This run uses the ASAP7 PDK with modified .lib files. The gates' delay, capacitance and power values were changed, so the results differ from those of the original ASAP7. The other PDK files (.lef, .gds, wire RC) are unchanged.

**config.mk**
```make
export PLATFORM = asap7
export DESIGN_NAME = beat_sequencer
export DESIGN_NICKNAME = d
export VERILOG_FILES = /design/src/rtl/beat_sequencer.sv
export SDC_FILE = /design/constraint.sdc
export NUM_CORES = 1
export LEC_CHECK = 0
export ABC_CLOCK_PERIOD_IN_PS = 1117
export BC_NLDM_LIB_FILES = /design/modified/asap7sc7p5t_AO_RVT_FF_nldm_211120.lib /design/modified/asap7sc7p5t_INVBUF_RVT_FF_nldm_220122.lib /design/modified/asap7sc7p5t_OA_RVT_FF_nldm_211120.lib /design/modified/asap7sc7p5t_SIMPLE_RVT_FF_nldm_211120.lib /design/modified/asap7sc7p5t_SEQ_RVT_FF_nldm_220123.lib
export BUFFER_PORTS_ARGS = -buffer_cell BUFx4_ASAP7_75t_R
export CAP_MARGIN = 40
export CORE_MARGIN = 2.5
export CORE_UTILIZATION = 39
export CORNER = BC
export DETAILED_ROUTE_END_ITERATION = 8
export SYNTH_ARGS = -nofsm -noshare
export SYNTH_HDL_FRONTEND = slang
export SYNTH_SLANG_ARGS = --single-unit
```
**constraint.sdc**
```tcl
# times in ps, capacitances in fF
create_clock -name clk -period 1117 [get_ports clk]
set_input_delay 279.25 -clock clk [delete_from_list [all_inputs] [get_ports clk]]
set_output_delay 279.25 -clock clk [all_outputs]
set_load 2 [all_outputs]
```
**src/rtl/beat_sequencer.sv**
```systemverilog
// beat_sequencer: run-control and beat scheduling for the metronome datapath.
// IDLE/RUN/PAUSE FSM owning a 3-digit BCD tick counter (000..124 per beat),
// the beat index within the measure, and the per-beat note gate.
//
// Ports:
//   clk, rst_n            system clock, asynchronous active-low reset
//   tick                  one-clk timebase strobe; count advances only on tick
//   start, pause, stop    level commands, priority stop > pause > start
//   meter[1:0]            beats per measure: 00=2, 01=3, 10=4, 11=6
//   length[1:0]           note gate: 00=75 ticks, 01=50, 10=25, 11=full beat
//   cnt2, cnt1, cnt0      BCD tick count (hundreds/tens/units), registered
//   beat[2:0]             beat index within the measure, registered
//   beat_pulse, downbeat  one-clk strobes at beat start / beat 0 start
//   note_on               gate, combinational from registered count and state
//   running               high in RUN, registered
//   state[1:0]            00=IDLE, 01=RUN, 10=PAUSE
module beat_sequencer (
  input  logic       clk,
  input  logic       rst_n,
  input  logic       tick,
  input  logic       start,
  input  logic       pause,
  input  logic       stop,
  input  logic [1:0] meter,
  input  logic [1:0] length,
  output logic [3:0] cnt2,
  output logic [3:0] cnt1,
  output logic [3:0] cnt0,
  output logic [2:0] beat,
  output logic       beat_pulse,
  output logic       downbeat,
  output logic       note_on,
  output logic       running,
  output logic [1:0] state
);

  localparam int unsigned DIGIT_W = 4;
  localparam int unsigned BEAT_W  = 3;
  localparam int unsigned SEL_W   = 2;

  typedef enum logic [1:0] {
    S_IDLE  = 2'b00,
    S_RUN   = 2'b01,
    S_PAUSE = 2'b10
  } state_t;

  state_t              r_state;
  logic [DIGIT_W-1:0]  r_cnt2, r_cnt1, r_cnt0;
  logic [BEAT_W-1:0]   r_beat;
  logic [SEL_W-1:0]    r_meter_l, r_length_l;
  logic                r_beat_pulse, r_downbeat, r_running;

  state_t              w_state_nxt;
  logic [DIGIT_W-1:0]  w_cnt2_nxt, w_cnt1_nxt, w_cnt0_nxt;
  logic [BEAT_W-1:0]   w_beat_nxt;
  logic [SEL_W-1:0]    w_meter_nxt, w_length_nxt;
  logic                w_beat_pulse_nxt, w_downbeat_nxt;
  logic                w_clear;

  logic [BEAT_W-1:0]   w_last_beat;
  logic                w_cnt_ok, w_cnt_end, w_wrap;
  logic [DIGIT_W-1:0]  w_lim_t, w_lim_u;
  logic                w_full, w_below;

  // Index of the last beat in the measure for the latched meter.
  always_comb begin
    w_last_beat = BEAT_W'(3);
    case (r_meter_l)
      2'b00:   w_last_beat = BEAT_W'(1);
      2'b01:   w_last_beat = BEAT_W'(2);
      2'b10:   w_last_beat = BEAT_W'(3);
      default: w_last_beat = BEAT_W'(5);
    endcase
  end

  // Legal count: every digit BCD and total <= 124. Anything else wraps on the next tick.
  assign w_cnt_ok = (r_cnt0 <= DIGIT_W'(9)) && (r_cnt1 <= DIGIT_W'(9)) &&
                    ((r_cnt2 == DIGIT_W'(0)) ||
                     ((r_cnt2 == DIGIT_W'(1)) &&
                      ((r_cnt1 < DIGIT_W'(2)) ||
                       ((r_cnt1 == DIGIT_W'(2)) && (r_cnt0 <= DIGIT_W'(4))))));
  assign w_cnt_end = (r_cnt2 == DIGIT_W'(1)) && (r_cnt1 == DIGIT_W'(2)) &&
                     (r_cnt0 == DIGIT_W'(4));
  assign w_wrap    = w_cnt_end || !w_cnt_ok;

  // Next-state and next-datapath logic.
  always_comb begin
    w_state_nxt      = r_state;
    w_cnt2_nxt       = r_cnt2;
    w_cnt1_nxt       = r_cnt1;
    w_cnt0_nxt       = r_cnt0;
    w_beat_nxt       = r_beat;
    w_meter_nxt      = r_meter_l;
    w_length_nxt     = r_length_l;
    w_beat_pulse_nxt = 1'b0;
    w_downbeat_nxt   = 1'b0;
    w_clear          = 1'b0;

    case (r_state)
      S_IDLE: begin
        if (stop) begin
          w_clear = 1'b1;
        end else if (pause) begin
          w_state_nxt = S_IDLE;
        end else if (start) begin
          w_state_nxt      = S_RUN;
          w_cnt2_nxt       = '0;
          w_cnt1_nxt       = '0;
          w_cnt0_nxt       = '0;
          w_beat_nxt       = '0;
          w_meter_nxt      = meter;
          w_length_nxt     = length;
          w_beat_pulse_nxt = 1'b1;
          w_downbeat_nxt   = 1'b1;
        end
      end

      S_RUN: begin
        if (stop) begin
          w_clear = 1'b1;
        end else if (pause) begin
          w_state_nxt = S_PAUSE;
        end else if (tick) begin
          if (w_wrap) begin
            w_cnt2_nxt       = '0;
            w_cnt1_nxt       = '0;
            w_cnt0_nxt       = '0;
            w_beat_pulse_nxt = 1'b1;
            w_length_nxt     = length;
            // >= guards against an out-of-range index rather than relying on ==.
            if (r_beat >= w_last_beat) begin
              w_beat_nxt     = '0;
              w_downbeat_nxt = 1'b1;
              w_meter_nxt    = meter;
            end else begin
              w_beat_nxt = r_beat + BEAT_W'(1);
            end
          end else if (r_cnt0 == DIGIT_W'(9)) begin
            w_cnt0_nxt = '0;
            if (r_cnt1 == DIGIT_W'(9)) begin
              w_cnt1_nxt = '0;
              w_cnt2_nxt = r_cnt2 + DIGIT_W'(1);
            end else begin
              w_cnt1_nxt = r_cnt1 + DIGIT_W'(1);
            end
          end else begin
            w_cnt0_nxt = r_cnt0 + DIGIT_W'(1);
          end
        end
      end

      S_PAUSE: begin
        if (stop) begin
          w_clear = 1'b1;
        end else if (pause) begin
          w_state_nxt = S_PAUSE;
        end else if (start) begin
          w_state_nxt = S_RUN;
        end
      end

      default: begin
        w_clear = 1'b1;
      end
    endcase

    // Full clear back to IDLE, same as reset.
    if (w_clear) begin
      w_state_nxt      = S_IDLE;
      w_cnt2_nxt       = '0;
      w_cnt1_nxt       = '0;
      w_cnt0_nxt       = '0;
      w_beat_nxt       = '0;
      w_meter_nxt      = '0;
      w_length_nxt     = '0;
      w_beat_pulse_nxt = 1'b0;
      w_downbeat_nxt   = 1'b0;
    end
  end

  // State and datapath registers.
  always_ff @(posedge clk or negedge rst_n) begin
    if (!rst_n) begin
      r_state      <= S_IDLE;
      r_cnt2       <= '0;
      r_cnt1       <= '0;
      r_cnt0       <= '0;
      r_beat       <= '0;
      r_meter_l    <= '0;
      r_length_l   <= '0;
      r_beat_pulse <= 1'b0;
      r_downbeat   <= 1'b0;
      r_running    <= 1'b0;
    end else begin
      r_state      <= w_state_nxt;
      r_cnt2       <= w_cnt2_nxt;
      r_cnt1       <= w_cnt1_nxt;
      r_cnt0       <= w_cnt0_nxt;
      r_beat       <= w_beat_nxt;
      r_meter_l    <= w_meter_nxt;
      r_length_l   <= w_length_nxt;
      r_beat_pulse <= w_beat_pulse_nxt;
      r_downbeat   <= w_downbeat_nxt;
      r_running    <= (w_state_nxt == S_RUN);
    end
  end

  // Gate limit as tens/units digits so the compare stays decimal on the BCD count.
  always_comb begin
    w_full  = 1'b0;
    w_lim_t = DIGIT_W'(7);
    w_lim_u = DIGIT_W'(5);
    case (r_length_l)
      2'b00: begin w_lim_t = DIGIT_W'(7); w_lim_u = DIGIT_W'(5); end
      2'b01: begin w_lim_t = DIGIT_W'(5); w_lim_u = DIGIT_W'(0); end
      2'b10: begin w_lim_t = DIGIT_W'(2); w_lim_u = DIGIT_W'(5); end
      default: w_full = 1'b1;
    endcase
  end

  assign w_below = (r_cnt2 == DIGIT_W'(0)) &&
                   ((r_cnt1 < w_lim_t) || ((r_cnt1 == w_lim_t) && (r_cnt0 < w_lim_u)));

  assign note_on    = r_running && (w_full || w_below);
  assign cnt2       = r_cnt2;
  assign cnt1       = r_cnt1;
  assign cnt0       = r_cnt0;
  assign beat       = r_beat;
  assign beat_pulse = r_beat_pulse;
  assign downbeat   = r_downbeat;
  assign running    = r_running;
  assign state      = r_state;

endmodule

```
**asap7_excerpts/config.mk**
```make
# From asap7/config.mk (excerpt)
# The design's config.mk overrides what is set with ?=.
export DONT_USE_CELLS          = *x1p*_ASAP7* *xp*_ASAP7*
export DONT_USE_CELLS          += SDF* ICG*
export PLACE_DENSITY ?= 0.60
export MIN_ROUTING_LAYER       ?= M2
export MIN_CLK_ROUTING_LAYER   ?= M4
export MAX_ROUTING_LAYER       ?= M7
```
**asap7_excerpts/tech.lef**
```lef
# From asap7/lef/asap7_tech_1x_201209.lef (excerpt)
LAYER M2
  TYPE ROUTING ;
  DIRECTION HORIZONTAL ;
  WIDTH 0.018 ;
  PITCH 0.045 0.036 ;
END M2
LAYER M3
  TYPE ROUTING ;
  DIRECTION VERTICAL ;
  PITCH 0.036 ;
  WIDTH 0.018 ;
END M3
LAYER M4
  TYPE ROUTING ;
  DIRECTION HORIZONTAL ;
  PITCH 0.048 ;
  WIDTH 0.024 ;
END M4
LAYER M5
  TYPE ROUTING ;
  DIRECTION VERTICAL ;
  PITCH 0.048 ;
  WIDTH 0.024 ;
END M5
LAYER M6
  TYPE ROUTING ;
  DIRECTION HORIZONTAL ;
  PITCH 0.064 ;
  WIDTH 0.032 ;
END M6
LAYER M7
  TYPE ROUTING ;
  DIRECTION VERTICAL ;
  PITCH 0.064 ;
  WIDTH 0.032 ;
  TYPE ROUTING ;
  DIRECTION VERTICAL ;
END M7
# From asap7/lef/asap7sc7p5t_28_R_1x_220121a.lef (excerpt)
SITE asap7sc7p5t
  CLASS CORE ;
  SIZE 0.054 BY 0.270 ;
END asap7sc7p5t
```
**asap7_excerpts/setRC.tcl**
```tcl
# From asap7/setRC.tcl (excerpt)
# Resistance in kohm and capacitance in fF, per um of wire. Final timing uses extracted values instead.
set_layer_rc -layer M2 -resistance 4.62311E-02 -capacitance 1.84542E-01
set_layer_rc -layer M3 -resistance 3.63251E-02 -capacitance 1.53955E-01
set_layer_rc -layer M4 -resistance 2.03083E-02 -capacitance 1.89434E-01
set_layer_rc -layer M5 -resistance 1.93005E-02 -capacitance 1.71593E-01
set_layer_rc -layer M6 -resistance 1.18619E-02 -capacitance 1.76146E-01
set_layer_rc -layer M7 -resistance 1.25311E-02 -capacitance 1.47030E-01
set_wire_rc -signal -resistance 3.23151E-02 -capacitance 1.73323E-01
set_wire_rc -clock -resistance 5.13971E-02 -capacitance 1.44549E-01
```
**asap7_excerpts/modified/cells.lib**
```liberty
/* Modified .lib (not the original ASAP7 values) */
/* Excerpt of the modified library that the flow read. It holds, for a selection of cell families,
   the type with the most total area after synthesis (run 1). It also covers part of the worst setup
   path after layout (run 1). Delay tables are given for some arcs of that path, cut to the rows and
   columns near its slews and loads. Where several tables fit an arc's edges, the slowest sets its
   delay; tables that set no delay on this path are left out. The other tables are samples, cut to
   their first index points. Units and nominal conditions, the same in each file, are given once.
   Other cells, attributes and tables are omitted. */
/* /design/modified/asap7sc7p5t_AO_RVT_FF_nldm_211120.lib (modified) */
library (asap7sc7p5t_AO_RVT_FF_nldm_211120) {
  delay_model : table_lookup;
  capacitive_load_unit (1,ff);
  leakage_power_unit : "1pW";
  time_unit : "1ps";
  voltage_unit : "1V";
  nom_voltage : 0.77;
  lu_table_template (delay_template_7x7_x1) {
    variable_1 : input_net_transition;
    variable_2 : total_output_net_capacitance;
  }
  power_lut_template (power_template_7x7_x1) {
    variable_1 : input_transition_time;
    variable_2 : total_output_net_capacitance;
  }
  cell (AO21x1_ASAP7_75t_R) {
    area : 0.08748;
    leakage_power () {
      value : 119.742;
    }
    pin (Y) {
      direction : output;
      function : "(A1 * A2) + (B)";
      internal_power () {
        related_pin : "B";
        when : "(!A1 * !A2)";
        rise_power (power_template_7x7_x1) {
          index_1 ("5, 10");
          index_2 ("0.72, 1.44");
          values ( \
            "0.171897, 0.179984", \
            "0.163643, 0.170298" \
          );
        }
      }
    }
    pin (A1) {
      direction : input;
      capacitance : 0.75641;
    }
    pin (A2) {
      direction : input;
      capacitance : 0.773691;
    }
    pin (B) {
      direction : input;
      capacitance : 0.774045;
    }
  }
  cell (AO32x1_ASAP7_75t_R) {
    area : 0.11664;
    pin (Y) {
      direction : output;
      function : "(A1 * A2 * A3) + (B1 * B2)";
      timing () {
        related_pin : "B1";
        timing_sense : positive_unate;
        timing_type : combinational;
        when : "(A1 * A2 * !A3 * B2)";
        cell_fall (delay_template_7x7_x1) {
          index_1 ("10, 20");
          index_2 ("0.72, 1.44");
          values ( \
            "30.4301, 33.8773", \
            "34.7603, 38.2035" \
          );
        }
      }
    }
    pin (A1) {
      direction : input;
      capacitance : 0.678238;
    }
    pin (A2) {
      direction : input;
      capacitance : 0.573079;
    }
    pin (A3) {
      direction : input;
      capacitance : 0.631287;
    }
    pin (B1) {
      direction : input;
      capacitance : 0.592809;
    }
    pin (B2) {
      direction : input;
      capacitance : 0.540569;
    }
  }
}
/* /design/modified/asap7sc7p5t_INVBUF_RVT_FF_nldm_220122.lib (modified) */
library (asap7sc7p5t_INVBUF_RVT_FF_nldm_211120) {
  lu_table_template (delay_template_7x7_x1) {
    variable_1 : input_net_transition;
    variable_2 : total_output_net_capacitance;
  }
  cell (BUFx2_ASAP7_75t_R) {
    area : 0.0729;
    leakage_power () {
      value : 148.733;
    }
    pin (Y) {
      direction : output;
      function : "A";
    }
    pin (A) {
      direction : input;
      capacitance : 0.646287;
    }
  }
  cell (BUFx4_ASAP7_75t_R) {
    area : 0.10206;
    pin (Y) {
      direction : output;
      function : "A";
      timing () {
        related_pin : "A";
        timing_sense : positive_unate;
        timing_type : combinational;
        cell_fall (delay_template_7x7_x1) {
          index_1 ("5, 10, 20");
          index_2 ("2.88, 5.76");
          values ( \
            "20.4631, 23.2334", \
            "22.0891, 24.9102", \
            "25.8354, 28.64" \
          );
        }
      }
    }
    pin (A) {
      direction : input;
      capacitance : 0.651802;
    }
  }
  cell (INVx1_ASAP7_75t_R) {
    area : 0.04374;
    leakage_power () {
      value : 42.0749;
    }
    pin (Y) {
      direction : output;
      function : "!A";
      timing () {
        related_pin : "A";
        timing_sense : negative_unate;
        timing_type : combinational;
        cell_rise (delay_template_7x7_x1) {
          index_1 ("5, 10");
          index_2 ("0.72, 1.44, 2.88");
          values ( \
            "10.1417, 13.9979, 21.549", \
            "13.0277, 17.2816, 24.7988" \
          );
        }
      }
    }
    pin (A) {
      direction : input;
      capacitance : 0.854645;
    }
  }
}
/* /design/modified/asap7sc7p5t_OA_RVT_FF_nldm_211120.lib (modified) */
library (asap7sc7p5t_OA_RVT_FF_nldm_211120) {
  lu_table_template (delay_template_7x7_x1) {
    variable_1 : input_net_transition;
    variable_2 : total_output_net_capacitance;
  }
  power_lut_template (power_template_7x7_x1) {
    variable_1 : input_transition_time;
    variable_2 : total_output_net_capacitance;
  }
  cell (OA21x2_ASAP7_75t_R) {
    area : 0.10206;
    leakage_power () {
      value : 139.704;
    }
    pin (Y) {
      direction : output;
      function : "(A1 * B) + (A2 * B)";
      timing () {
        related_pin : "A1";
        timing_sense : positive_unate;
        timing_type : combinational;
        cell_rise (delay_template_7x7_x1) {
          index_1 ("5, 10, 20");
          index_2 ("1.44, 2.88");
          values ( \
            "31.4024, 36.4833", \
            "34.3367, 39.4187", \
            "39.9624, 44.9921" \
          );
        }
      }
      internal_power () {
        related_pin : "B";
        when : "(!A1 * A2)";
        rise_power (power_template_7x7_x1) {
          index_1 ("5, 10");
          index_2 ("1.44, 2.88");
          values ( \
            "0.393558, 0.411771", \
            "0.382864, 0.399868" \
          );
        }
      }
    }
    pin (A1) {
      direction : input;
      capacitance : 0.525603;
    }
    pin (A2) {
      direction : input;
      capacitance : 0.551216;
    }
    pin (B) {
      direction : input;
      capacitance : 0.540873;
    }
  }
}
/* /design/modified/asap7sc7p5t_SIMPLE_RVT_FF_nldm_211120.lib (modified) */
library (asap7sc7p5t_SIMPLE_RVT_FF_nldm_250407) {
  lu_table_template (delay_template_7x7) {
    variable_1 : input_net_transition;
    variable_2 : total_output_net_capacitance;
  }
  cell (AND3x1_ASAP7_75t_R) {
    area : 0.08748;
    cell_leakage_power : 123.161;
    leakage_power () {
      value : 123.161;
    }
    pin (Y) {
      direction : output;
      function : "(A * B * C)";
    }
    pin (A) {
      direction : input;
      capacitance : 0.607589;
    }
    pin (B) {
      direction : input;
      capacitance : 0.569576;
    }
    pin (C) {
      direction : input;
      capacitance : 0.600238;
    }
  }
  cell (AND5x1_ASAP7_75t_R) {
    area : 0.11664;
    pin (Y) {
      direction : output;
      function : "(A * B * C * D * E)";
      timing () {
        related_pin : "E";
        timing_sense : positive_unate;
        timing_type : combinational;
        cell_fall (delay_template_7x7) {
          index_1 ("5, 10, 20");
          index_2 ("5.76, 11.52, 23.04");
          values ( \
            "40.5644, 59.4401, 96.8359", \
            "42.9477, 61.8436, 99.2305", \
            "47.7113, 66.5885, 104.008" \
          );
        }
      }
    }
    pin (A) {
      direction : input;
      capacitance : 0.526176;
    }
    pin (B) {
      direction : input;
      capacitance : 0.484566;
    }
    pin (C) {
      direction : input;
      capacitance : 0.483252;
    }
    pin (D) {
      direction : input;
      capacitance : 0.482953;
    }
    pin (E) {
      direction : input;
      capacitance : 0.521177;
    }
  }
  cell (NAND2x1_ASAP7_75t_R) {
    area : 0.08748;
    cell_leakage_power : 87.6274;
    leakage_power () {
      value : 87.6274;
    }
    pin (Y) {
      direction : output;
      function : "(!A) + (!B)";
      timing () {
        related_pin : "A";
        timing_sense : negative_unate;
        timing_type : combinational;
        cell_rise (delay_template_7x7) {
          index_1 ("5, 10");
          index_2 ("0.72, 1.44, 2.88");
          values ( \
            "13.0283, 16.3921, 22.9308", \
            "15.7819, 19.1658, 25.749" \
          );
        }
      }
    }
    pin (A) {
      direction : input;
      capacitance : 1.18688;
    }
    pin (B) {
      direction : input;
      capacitance : 1.1886;
    }
  }
  cell (NOR2x1_ASAP7_75t_R) {
    area : 0.08748;
    cell_leakage_power : 64.6808;
    leakage_power () {
      value : 64.6808;
    }
    pin (Y) {
      direction : output;
      function : "(!A * !B)";
      timing () {
        related_pin : "A";
        timing_sense : negative_unate;
        timing_type : combinational;
        cell_rise (delay_template_7x7) {
          index_1 ("5, 10, 20");
          index_2 ("0.72, 1.44, 2.88");
          values ( \
            "9.67885, 12.3736, 17.6442", \
            "11.4174, 14.1981, 19.4951", \
            "13.6572, 16.9726, 22.8584" \
          );
        }
      }
    }
    pin (A) {
      direction : input;
      capacitance : 1.01318;
    }
    pin (B) {
      direction : input;
      capacitance : 1.0269;
    }
  }
  cell (OR3x1_ASAP7_75t_R) {
    area : 0.08748;
    cell_leakage_power : 116.491;
    leakage_power () {
      value : 116.491;
    }
    pin (Y) {
      direction : output;
      function : "(A) + (B) + (C)";
      timing () {
        related_pin : "C";
        timing_sense : positive_unate;
        timing_type : combinational;
        cell_fall (delay_template_7x7) {
          index_1 ("10, 20, 40");
          index_2 ("0.72, 1.44, 2.88");
          values ( \
            "39.8207, 44.7733, 52.9916", \
            "43.1069, 48.0367, 56.2589", \
            "48.0306, 53.1231, 61.5826" \
          );
        }
      }
    }
    pin (A) {
      direction : input;
      capacitance : 0.712528;
    }
    pin (B) {
      direction : input;
      capacitance : 0.668374;
    }
    pin (C) {
      direction : input;
      capacitance : 0.704432;
    }
  }
  cell (TIEHIx1_ASAP7_75t_R) {
    area : 0.04374;
    cell_leakage_power : 1.24538;
    leakage_power () {
      value : 1.24538;
    }
    pin (H) {
      direction : output;
      function : "1";
    }
  }
  cell (XNOR2x2_ASAP7_75t_R) {
    area : 0.16038;
    cell_leakage_power : 217.655;
    leakage_power () {
      value : 217.655;
    }
    pin (Y) {
      direction : output;
      function : "(A * B) + (!A * !B)";
      timing () {
        related_pin : "A";
        timing_sense : non_unate;
        timing_type : combinational;
        cell_rise (delay_template_7x7) {
          index_1 ("5, 10");
          index_2 ("1.44, 2.88");
          values ( \
            "27.9927, 31.0536", \
            "29.5524, 32.6207" \
          );
        }
      }
    }
    pin (A) {
      direction : input;
      capacitance : 0.995661;
    }
    pin (B) {
      direction : input;
      capacitance : 0.933193;
    }
  }
}
/* /design/modified/asap7sc7p5t_SEQ_RVT_FF_nldm_220123.lib (modified) */
library (asap7sc7p5t_SEQ_RVT_FF_nldm_220123) {
  lu_table_template (delay_template_7x7) {
    variable_1 : input_net_transition;
    variable_2 : total_output_net_capacitance;
  }
  power_lut_template (passive_power_template_7x1) {
    variable_1 : input_transition_time;
  }
  cell (DFFASRHQNx1_ASAP7_75t_R) {
    area : 0.37908;
    leakage_power () {
      value : 259.313;
    }
    pin (QN) {
      direction : output;
      function : "IQN";
      timing () {
        related_pin : "CLK";
        timing_sense : non_unate;
        timing_type : rising_edge;
        cell_fall (delay_template_7x7) {
          index_1 ("20, 40");
          index_2 ("5.76, 11.52");
          values ( \
            "102.634, 128.884", \
            "109.639, 135.905" \
          );
        }
      }
    }
    pin (CLK) {
      direction : input;
      capacitance : 0.4629;
      internal_power () {
        when : "(!D * !RESETN * !SETN * !QN)";
        rise_power (passive_power_template_7x1) {
          index_1 ("5, 10");
          values ( \
            "0.458265, 0.451634" \
          );
        }
      }
    }
    pin (D) {
      direction : input;
      capacitance : 0.573555;
    }
    pin (RESETN) {
      direction : input;
      capacitance : 0.738676;
    }
    pin (SETN) {
      direction : input;
      capacitance : 1.0713;
    }
    ff (IQN,IQNN) {
      clear : "!SETN";
      clocked_on : "CLK";
      next_state : "!D";
      preset : "!RESETN";
    }
  }
}
```
The following results are with the modified .lib, not the original.
**Yosys cells after proc, flatten, opt, wreduce, memory -nomap -nowiden**

Cells that the tools add are included.
Widths: inputs -> output; s select.

- Logic and storage cells: 157
- Output and inout bits: 21
- Bits in registers: 24

- $lt $le $gt $ge: 7
- Reduce and logical (&&, ||, !) cells: 27
- Add/subtract/negate cells: 4
- Mux-type cells: 86
- Equality and inequality tests: 23

Operators by type and width:

| kind | count |
|---|---|
| $mux 4 | 23 |
| $mux 2 | 25 |
| $mux 3 | 10 |
| $ne 3x3->1 const B | 8 |
| $pmux 4 s2 | 3 |
| $reduce_and 9->1 | 2 |
| $mux 1 | 17 |
| $reduce_and 8->1 | 2 |
| $add 4x1->4 const B | 3 |
| $pmux 3 s2 | 2 |
| $logic_and 1x1->1 | 9 |
| $pmux 3 s3 | 1 |
| $eq 2x1->1 const B | 4 |
| $eq 4x4->1 const B | 2 |
| $le 4x4->1 const B | 2 |
| $lt 4x4->1 | 2 |
| $ne 4x4->1 const B | 2 |
| $pmux 2 s2 | 2 |
| $reduce_and 7->1 | 1 |
| $eq 2x2->1 const B | 3 |
| $logic_not 2->1 | 3 |
| $pmux 2 s3 | 1 |
| $reduce_or 3->1 | 2 |
| $logic_or 1x1->1 | 5 |
| 12 further kinds | 13 |

**Depth between registers and ports, before layout**

Gate-level depths: netlist (run 1).

- Depth after elaboration: 14
- Mapped depth: 8
- Depth with buffers taken out: 6

**Worst setup path before layout (run 1)**

Ideal clock, no wire load.

- Path type: input -> register
- Start: in start
- End: reg r_cnt2[0], in the netlist cnt2[0]
- Path buffers: 2
- Arrival time: 535.1 ps
- Path slack: 549.6 ps
- Library setup time: 32.2 ps
- Required time: 1,084.8 ps
- Stages on the path: 8
- Cell sequence: INVx1 -> OR4x1 -> OA211x2 -> BUFx6f -> OR2x2 -> BUFx6f -> OR4x1 -> OAI21x1

- Word-level cells in the longest chain between the ends: 2

Ends and longest elaborated chain:

| element | RTL line | source |
|---|---|---|
| from (decl) | 21 | `input logic start,` |
| $ne 3x3->1 (no source line) | n/a |  |
| $reduce_and 9->1 (no source line) | n/a |  |
| to (signal assigned) | 196 | `r_cnt2 <= w_cnt2_nxt;` |
| to (decl) | 48 | `logic [DIGIT_W-1:0] r_cnt2, r_cnt1, r_cnt0;` |

No other way between the ends.
A chain may end at the register's enable or synchronous reset.

**Worst setup path in the final report (run 1)**

- Start: reg r_cnt0[0], in the netlist cnt0[0]
- End: out note_on

- Word-level cells in the longest chain between the ends: 6

Ends and longest elaborated chain:

| element | RTL line | source |
|---|---|---|
| from (decl) | 48 |  |
| from (signal assigned) | 198 | `r_cnt0 <= w_cnt0_nxt;` |
| $lt 4x4->1 | 222 | `((r_cnt1 < w_lim_t) \|\| ((r_cnt1 == w_lim_t) && (r_cnt0 < w_lim_u)));` |
| $logic_and 1x1->1 | 222 |  |
| $logic_or 1x1->1 | 222 |  |
| $logic_and 1x1->1 | 221 | `assign w_below = (r_cnt2 == DIGIT_W'(0)) &&` |
| $logic_or 1x1->1 | 224 | `assign note_on = r_running && (w_full \|\| w_below);` |
| $logic_and 1x1->1 | 224 |  |
| to (decl) | 32 | `output logic note_on,` |

No other way between the ends.

**Use of the excerpt's cells after synthesis (run 1)**

Cells by type:

| cell | count | area (µm²) |
|---|---|---|
| DFFASRHQNx1 | 21 | 7.961 |
| AO21x1 | 12 | 1.050 |
| OA21x2 | 9 | 0.919 |
| AND3x1 | 9 | 0.787 |
| INVx1 | 17 | 0.744 |
| NAND2x1 | 8 | 0.700 |
| OR3x1 | 8 | 0.700 |
| BUFx2 | 7 | 0.510 |
| AND5x1 | 3 | 0.350 |
| AO32x1 | 3 | 0.350 |
| NOR2x1 | 4 | 0.350 |
| XNOR2x2 | 2 | 0.321 |
| TIEHIx1 | 1 | 0.044 |
| other types (23) | 56 | 6.153 |
| total | 160 | 20.937 |

**Cell delays on the worst setup path of the routed design (run 1)**

With extracted wires. A load is pins plus wire; the timer also models wire resistance, so a delay can differ from the table's value at that load.

- Path type: register -> output
- Clock arrival at the launching flip-flop: 37.0 ps

Arcs:

| cell | pins | edges | wire delay to the input (ps) | input transition (ps) | fanout | output load (fF) | arc delay (ps) | arrival at the output (ps) |
|---|---|---|---|---|---|---|---|---|
| DFFASRHQNx1 | CLK -> QN | rise -> fall | 0.0 | 26.8 | 7 | 6.89 | 109.7 | 146.7 |
| AO21x1 | A1 -> Y | fall -> fall | 1.0 | 80.3 | 3 | 2.25 | 46.7 | 194.4 |
| AND3x1 | C -> Y | fall -> fall | 0.3 | 22.7 | 1 | 0.78 | 23.3 | 218.0 |
| OR3x1 | C -> Y | fall -> fall | 0.0 | 12.1 | 1 | 0.65 | 40.0 | 258.1 |
| AND5x1 | E -> Y | fall -> fall | 0.1 | 19.1 | 1 | 0.71 | 30.7 | 288.9 |
| AO32x1 | B1 -> Y | fall -> fall | 0.1 | 10.9 | 1 | 0.77 | 31.1 | 320.0 |
| BUFx4 | A -> Y | fall -> fall | 0.0 | 12.7 | 1 | 2.25 | 22.4 | 342.5 |

- Arrival time: 342.7 ps
- Required time: 837.8 ps
- Path slack: 495.0 ps

The following results are with the modified .lib, not the original.
==> results of run 1 <==
sequential cells by signal (all words and copies together), names as in the netlist:
signal	count
cnt0	4
cnt1	4
beat	3
cnt2	2
r_length_l	2
r_meter_l	2
state	2
beat_pulse	1
downbeat	1
routing by layer:
| layer | up-vias | track usage |
|---|---|---|
| M3 | 104 | 0.0751 |
| M5 | 0 | 0.0148 |
| M1 | 621 | - |
| M6 | 0 | 0 |
| M2 | 851 | 0.0710 |
| M7 | - | 0 |
| M4 | 27 | 0.0174 |
cells by family after synthesis:
group | share of synthesized area
simple gates | 0.221
compound gates | 0.264
flops | 0.380
other cells | 0.00418
xor+xnor | 0.0153
buf+inv | 0.116
synthesized netlist by cell type (all sizes together):
| master | count | area share |
|---|---|---|
| OA22 | 1 | 0.0070 |
| NOR2 | 4 | 0.017 |
| AOI21 | 8 | 0.045 |
| AO32 | 3 | 0.017 |
| OR3 | 8 | 0.033 |
| DFFASRHQN | 21 | 0.38 |
| OR4 | 7 | 0.035 |
| AND4 | 3 | 0.015 |
| TIEHI | 1 | 0.0021 |
| AOI22 | 1 | 0.0070 |
| OAI21 | 3 | 0.017 |
| OA31 | 1 | 0.010 |
| NAND2 | 8 | 0.033 |
| AO221 | 4 | 0.028 |
| AO21 | 12 | 0.050 |
| OR5 | 1 | 0.0056 |
| AND2 | 5 | 0.024 |
| AND5 | 3 | 0.017 |
| OR2 | 1 | 0.0042 |
| BUF | 12 | 0.052 |
| AND3 | 9 | 0.038 |
| XNOR2 | 2 | 0.015 |
| OA21 | 9 | 0.044 |
| OA211 | 6 | 0.033 |
| TIELO | 1 | 0.0021 |
| INV | 25 | 0.063 |
| AO22 | 1 | 0.0063 |
how the worst max path moves through the flow:
stage	start	end	slack (ps)	cells after the start
after floorplan	start	cnt2[0]	550	8
after global placement	start	beat[2]	459	7
after detailed placement	start	beat[2]	454	7
after CTS	cnt0[0]	note_on	495	6
after global routing	cnt0[0]	note_on	484	6
final	cnt0[0]	note_on	495	6
worst reg2reg max path: stages (launching register included):
cell	delay, ps
DFFASRHQNx1	126
INVx6	28
OR4x1	59
OA211x2	92
AO21x1	89
OR3x1	73
AOI21x1	18
report_power, final:
| group | switching (mW) | leakage [nW] | internal [mW] | total (mW) |
|---|---|---|---|---|
| sequential | 0.00204 | 2.97 | 0.0264 | 0.0284 |
| clock | 0.00832 | 0.297 | 0.00777 | 0.0161 |
| combinational | 0.00731 | 16.0 | 0.0106 | 0.0180 |
| total | 0.0177 | 19.2 | 0.0448 | 0.0624 |
cell type report:
type,instances,area (um2),share of cell area
inverter,25,1.33,0.0522
timing repair buffer,28,2.86,0.112
sequential,21,7.96,0.313
tie,23,1.01,0.0396
multi-input combinational,100,10.5,0.412
tap,52,1.52,0.0596
clock buffer,4,0.292,0.0115
==> results.txt, run 1 <==
CP Cell Sequence - AO21x1 -> AND3x1 -> OR3x1 -> AND5x1 -> AO32x1 -> BUFx4
Resized cells post-CTS - 0
R2R Path End - beat[2]
R2R depth - 6
commonest non-fill, non-tap cell in the layout - BUFx4
WL final - 456 um
Yosys reg bits - 21
largest net degree at the start of global routing - 22
P&R area growth vs syn - 21.4%
Die W - 12.3 um
Worst EP required - 838 ps
most frequent cells in the layout - 28 x BUFx4, 21 x DFFASRHQNx1, 21 x TIEHIx1, 17 x INVx1, 12 x AO21x1
# DRC - 0
Seq/Total Area, Yosys - 0.380
CTS tree - built
Final nets - 212
CP endpoint kind - output pin
Num CTS Buffers - 3
worst hold slack - 78.8 ps
Max clock buf depth - 2
final hold violations - 0
die height - 12.3 um
final non-filler cell area - 25.4 um2
Worst Hold Path EP - r_length_l[0]
worst skew pair latency - 37 ps
min-delay src - r_length_l[0]
Worst Path Buf+Inv - 1
row count - 26
TritonRoute pass-1 iters - 4
Peak VDD IR - 0.527 mV
gr ovfl total - 0
vias per inst - 6.34
Data arrival, critical path - 343 ps
via count - 1603
Antenna Nets Post-Route - 0
setup ws final - 495 ps
worst slew pin tran - 142 ps
Worst setup SP type - flip-flop
Final Skew - 2.52 ps
Die ar. - 152 um2
vias in the first global route - 1521
Core Area - 50.8 um2
share of cells above drive strength 1 - 0.328
distinct cell type count after synthesis - 36
post-CTS setup buffer count - 0
Synth Instances - 160
total power - 0.0624 mW
Max Clock Freq - 1610 MHz
DR WL M4 - 48 um
Worst Path Max Fanout - 7
highest routed layer - M5
CP peak stage delay - 110 ps
Placement Setup Slack - 454 ps
Max Slew Vio Count - 0
YS warnings - 1
RSZ-0062 raised after global routing - false
Fill cells - 290
aggregate negative setup slack - 0 ps
status - finished clean
cell count of the worst hold path - 1
ant diodes - 0
crit path max-delay cell type - DFFASRHQNx1
Initial Util - 0.412
htree depth - 1
R2R Path Start - state[0]
RD Place Congestion - 0.526
Worst path top cell family by delay - flip-flops
I/O pins - 31
clk slew on worst S/H paths - 27 ps
Tcrit/Tclk final - 0.557
Max Cap Violations - 0
# hold bufs at CTS - 0
# port buffers - 28
M2 WL - 157 um
non-filler cells, final - 253
leak pwr - 19.2 nW
power per standard cell area - 2460 nW/um2
Root Buffer Master - BUFx2
first-pass GRT wire length - 727 um
setup slack, reg-to-reg - 614 ps
Final Critical Period - 622 ps
# setup viols final - 0
CP Class - flip-flop to output pin
Placed Area - 25.1 um2
Slew HR - 0.557
global-route usage over all layers - 0.0366
routed length on M3 - 220 um
Avg Inst Size Synth - 0.131 um2
Detailed Place HPWL - 371 um
post-layout util - 0.501
Routed WL per cell - 1.80 um
1st-iter DRT viols - 64
Post-Syn Area - 20.9 um2
clock sinks - 21
Cell Count Post-Placement - 249
hold crit path type - flip-flop to flip-flop
No activity file was read; power rests on OpenSTA's default activity.
==> run 2, diff against run 1 <==
ABC_CLOCK_PERIOD_IN_PS = 500   (was 1117)
clock period = 500 ps   (was 1117 ps; I/O delays follow)
The following results are with the modified .lib, not the original.
==> results.txt, run 2 (synthesis results as in run 1) <==
Initial Util - 0.412 (unchanged)
Max Clock Freq - 2150 MHz
CTS tree - built
share of cells above drive strength 1 - 0.354 (+0.0257)
CP Cell Sequence - AO21x1 -> AND3x1 -> OR3x1 -> AND5x1 -> AO32x1 -> BUFx4
Antenna Nets Post-Route - 0 (unchanged)
Clk pwr share - 0.255 (-0.003)
Final Critical Period - 465 ps
CP peak stage delay - 108 ps (about the same)
Core Area - 50.8 um2 (unchanged)
Worst setup SP type - flip-flop
RD Place Congestion - 0.516 (-1.8%)
CP Class - flip-flop to output pin
1st-iter DRT viols - 53 (-17%)
critical path depth - 6 (unchanged)
Slew HR - 0.679 (+0.122)
R2R Path Start - state[1]
aggregate negative setup slack - 0 ps (unchanged)
vias per inst - 6.48 (+2.3%)
htree depth - 1 (unchanged)
# setup viols final - 0 (unchanged)
Comb power frac - 0.304 (+0.016)
hold crit path type - input port to async pin
post-CTS setup buffer count - 0 (unchanged)
global-route usage over all layers - 0.0382 (+0.00155)
die height - 12.3 um (unchanged)
Worst Path Buf+Inv - 1 (unchanged)
Detailed Place HPWL - 387 um (+4.3%)
Die ar. - 152 um2 (unchanged)
row count - 26 (unchanged)
clock sinks - 21 (unchanged)
Placement Setup Slack - 48.0 ps (-406 ps)
P_int - 0.102 mW (+130%)
P&R area growth vs syn - 24.8%
Routed WL per cell - 1.86 um (+3.1%)
leak pwr - 20.8 nW (+8.1%)
Net Switching - 0.0403 mW (+130%)
CP startpoint - cnt0[2]
power per standard cell area - 5430 nW/um2 (+120%)
R2R Path End - cnt2[0]
crit path max-delay cell type - DFFASRHQNx1
Resized cells post-CTS - 0 (unchanged)
largest net degree at the start of global routing - 22 (unchanged)
DR WL M4 - 50 um (+4.2%)
Root Buffer Master - BUFx2
vias in the first global route - 1548 (+1.8%)
Peak VDD IR - 1.17 mV (+120%)
Num CTS Buffers - 3 (unchanged)
setup ws final - 34.9 ps (-460 ps)
first-pass GRT wire length - 756 um (+4.0%)
routed length on M3 - 243 um (+10%)
M2 WL - 167 um (+6.4%)
I/O pins - 31 (unchanged)
switching share of power - 0.284 (+0.00108)
Max Slew Vio Count - 0 (unchanged)
# port buffers - 28 (unchanged)
# hold bufs at CTS - 0 (unchanged)
sequential power share - 0.441 (-0.014)
Max clock buf depth - 2 (unchanged)
commonest non-fill, non-tap cell in the layout - BUFx4
clk slew on worst S/H paths - 28 ps (about the same)
gr ovfl total - 0 (unchanged)
Die W - 12.3 um (unchanged)
Worst Path Max Fanout - 7 (unchanged)
Fill cells - 260 (-10%)
worst hold slack - 72.2 ps (-6.68 ps)
Final nets - 220 (+3.8%)
most frequent cells in the layout - 28 x BUFx4, 21 x DFFASRHQNx1, 21 x TIEHIx1, 17 x INVx1, 12 x AO21x1
Worst path top cell family by delay - flip-flops
TritonRoute pass-1 iters - 2 (-2)
highest routed layer - M5
final hold violations - 0 (unchanged)
status - finished clean
CP endpoint kind - output pin
Worst EP required - 375 ps (-463 ps)
Tcrit/Tclk final - 0.930
worst setup path end - note_on
WL final - 485 um (+6.4%)
Data arrival, critical path - 340 ps (-3 ps)
# DRC - 0 (unchanged)
RSZ-0062 raised after global routing - false
setup slack, reg-to-reg - 68 ps (-546 ps)
Max Cap Violations - 0 (unchanged)
ant diodes - 0 (unchanged)
Final Skew - 3.57 ps (+1.06 ps)
worst skew pair latency - 39 ps (about the same)
worst slew pin tran - 103 ps (-39.1 ps)
via count - 1692 (+5.6%)
R2R depth - 6 (unchanged)
run 2: cell type report:
class / count / area (um2) / share of cell area
clock buffer: 4 / 0.292 / 0.0112
inverter: 25 / 1.33 / 0.0508
multi-input combinational: 100 / 10.5 / 0.401
sequential: 21 / 7.96 / 0.305
tap: 52 / 1.52 / 0.0580
tie: 23 / 1.01 / 0.0385
timing repair buffer: 36 / 3.56 / 0.136
run 2: worst min-delay path by stage:
stage | from | end | slack, ps | cells past startpoint
5_1_grt | rst_n | r_meter_l[1] | 70 | 1
2_1_floorplan | r_length_l[1] | r_length_l[1] | 75 | 1
3_3_place_gp | r_length_l[1] | r_length_l[1] | 78 | 1
4_1_cts | rst_n | r_meter_l[1] | 72 | 1
3_5_place_dp | r_length_l[1] | r_length_l[1] | 82 | 1
6_report | rst_n | r_meter_l[0] | 72 | 1
run 2: worst reg2reg max path: cells and delay by family (launching register included):
family / cells / stage delay (ps)
simple gates: 3 / 168
flops: 1 / 115
compound gates: 2 / 100
buf+inv: 1 / 27
run 2: metal layers:
layer | up-vias | global-route usage
M5 | 0 | 0.0121
M3 | 105 | 0.0795
M2 | 925 | 0.0747
M7 | - | 0
M6 | 0 | 0
M4 | 25 | 0.0190
M1 | 637 | -
run 2: through the flow:
stage	utilization	total power [mW]	instance area (um2)	std cells
global placement	0.509	0.107	25.8	257
CTS	0.514	0.143	26.1	261
detailed placement	0.509	0.108	25.8	257
finish	0.514	0.142	26.1	261
global route	0.514	0.146	26.1	261
floorplan	-	0.0951	21.9	181
run 2: power by group through the flow:
stage | Combinational [mW] | Clock, mW | Sequential, mW
3_3_place_gp | 0.0429 | 0 | 0.0643
2_1_floorplan | 0.0308 | 0 | 0.0643
5_1_grt | 0.0450 | 0.0386 | 0.0629
6_report | 0.0432 | 0.0362 | 0.0625
3_5_place_dp | 0.0432 | 0 | 0.0644
4_1_cts | 0.0433 | 0.0371 | 0.0626
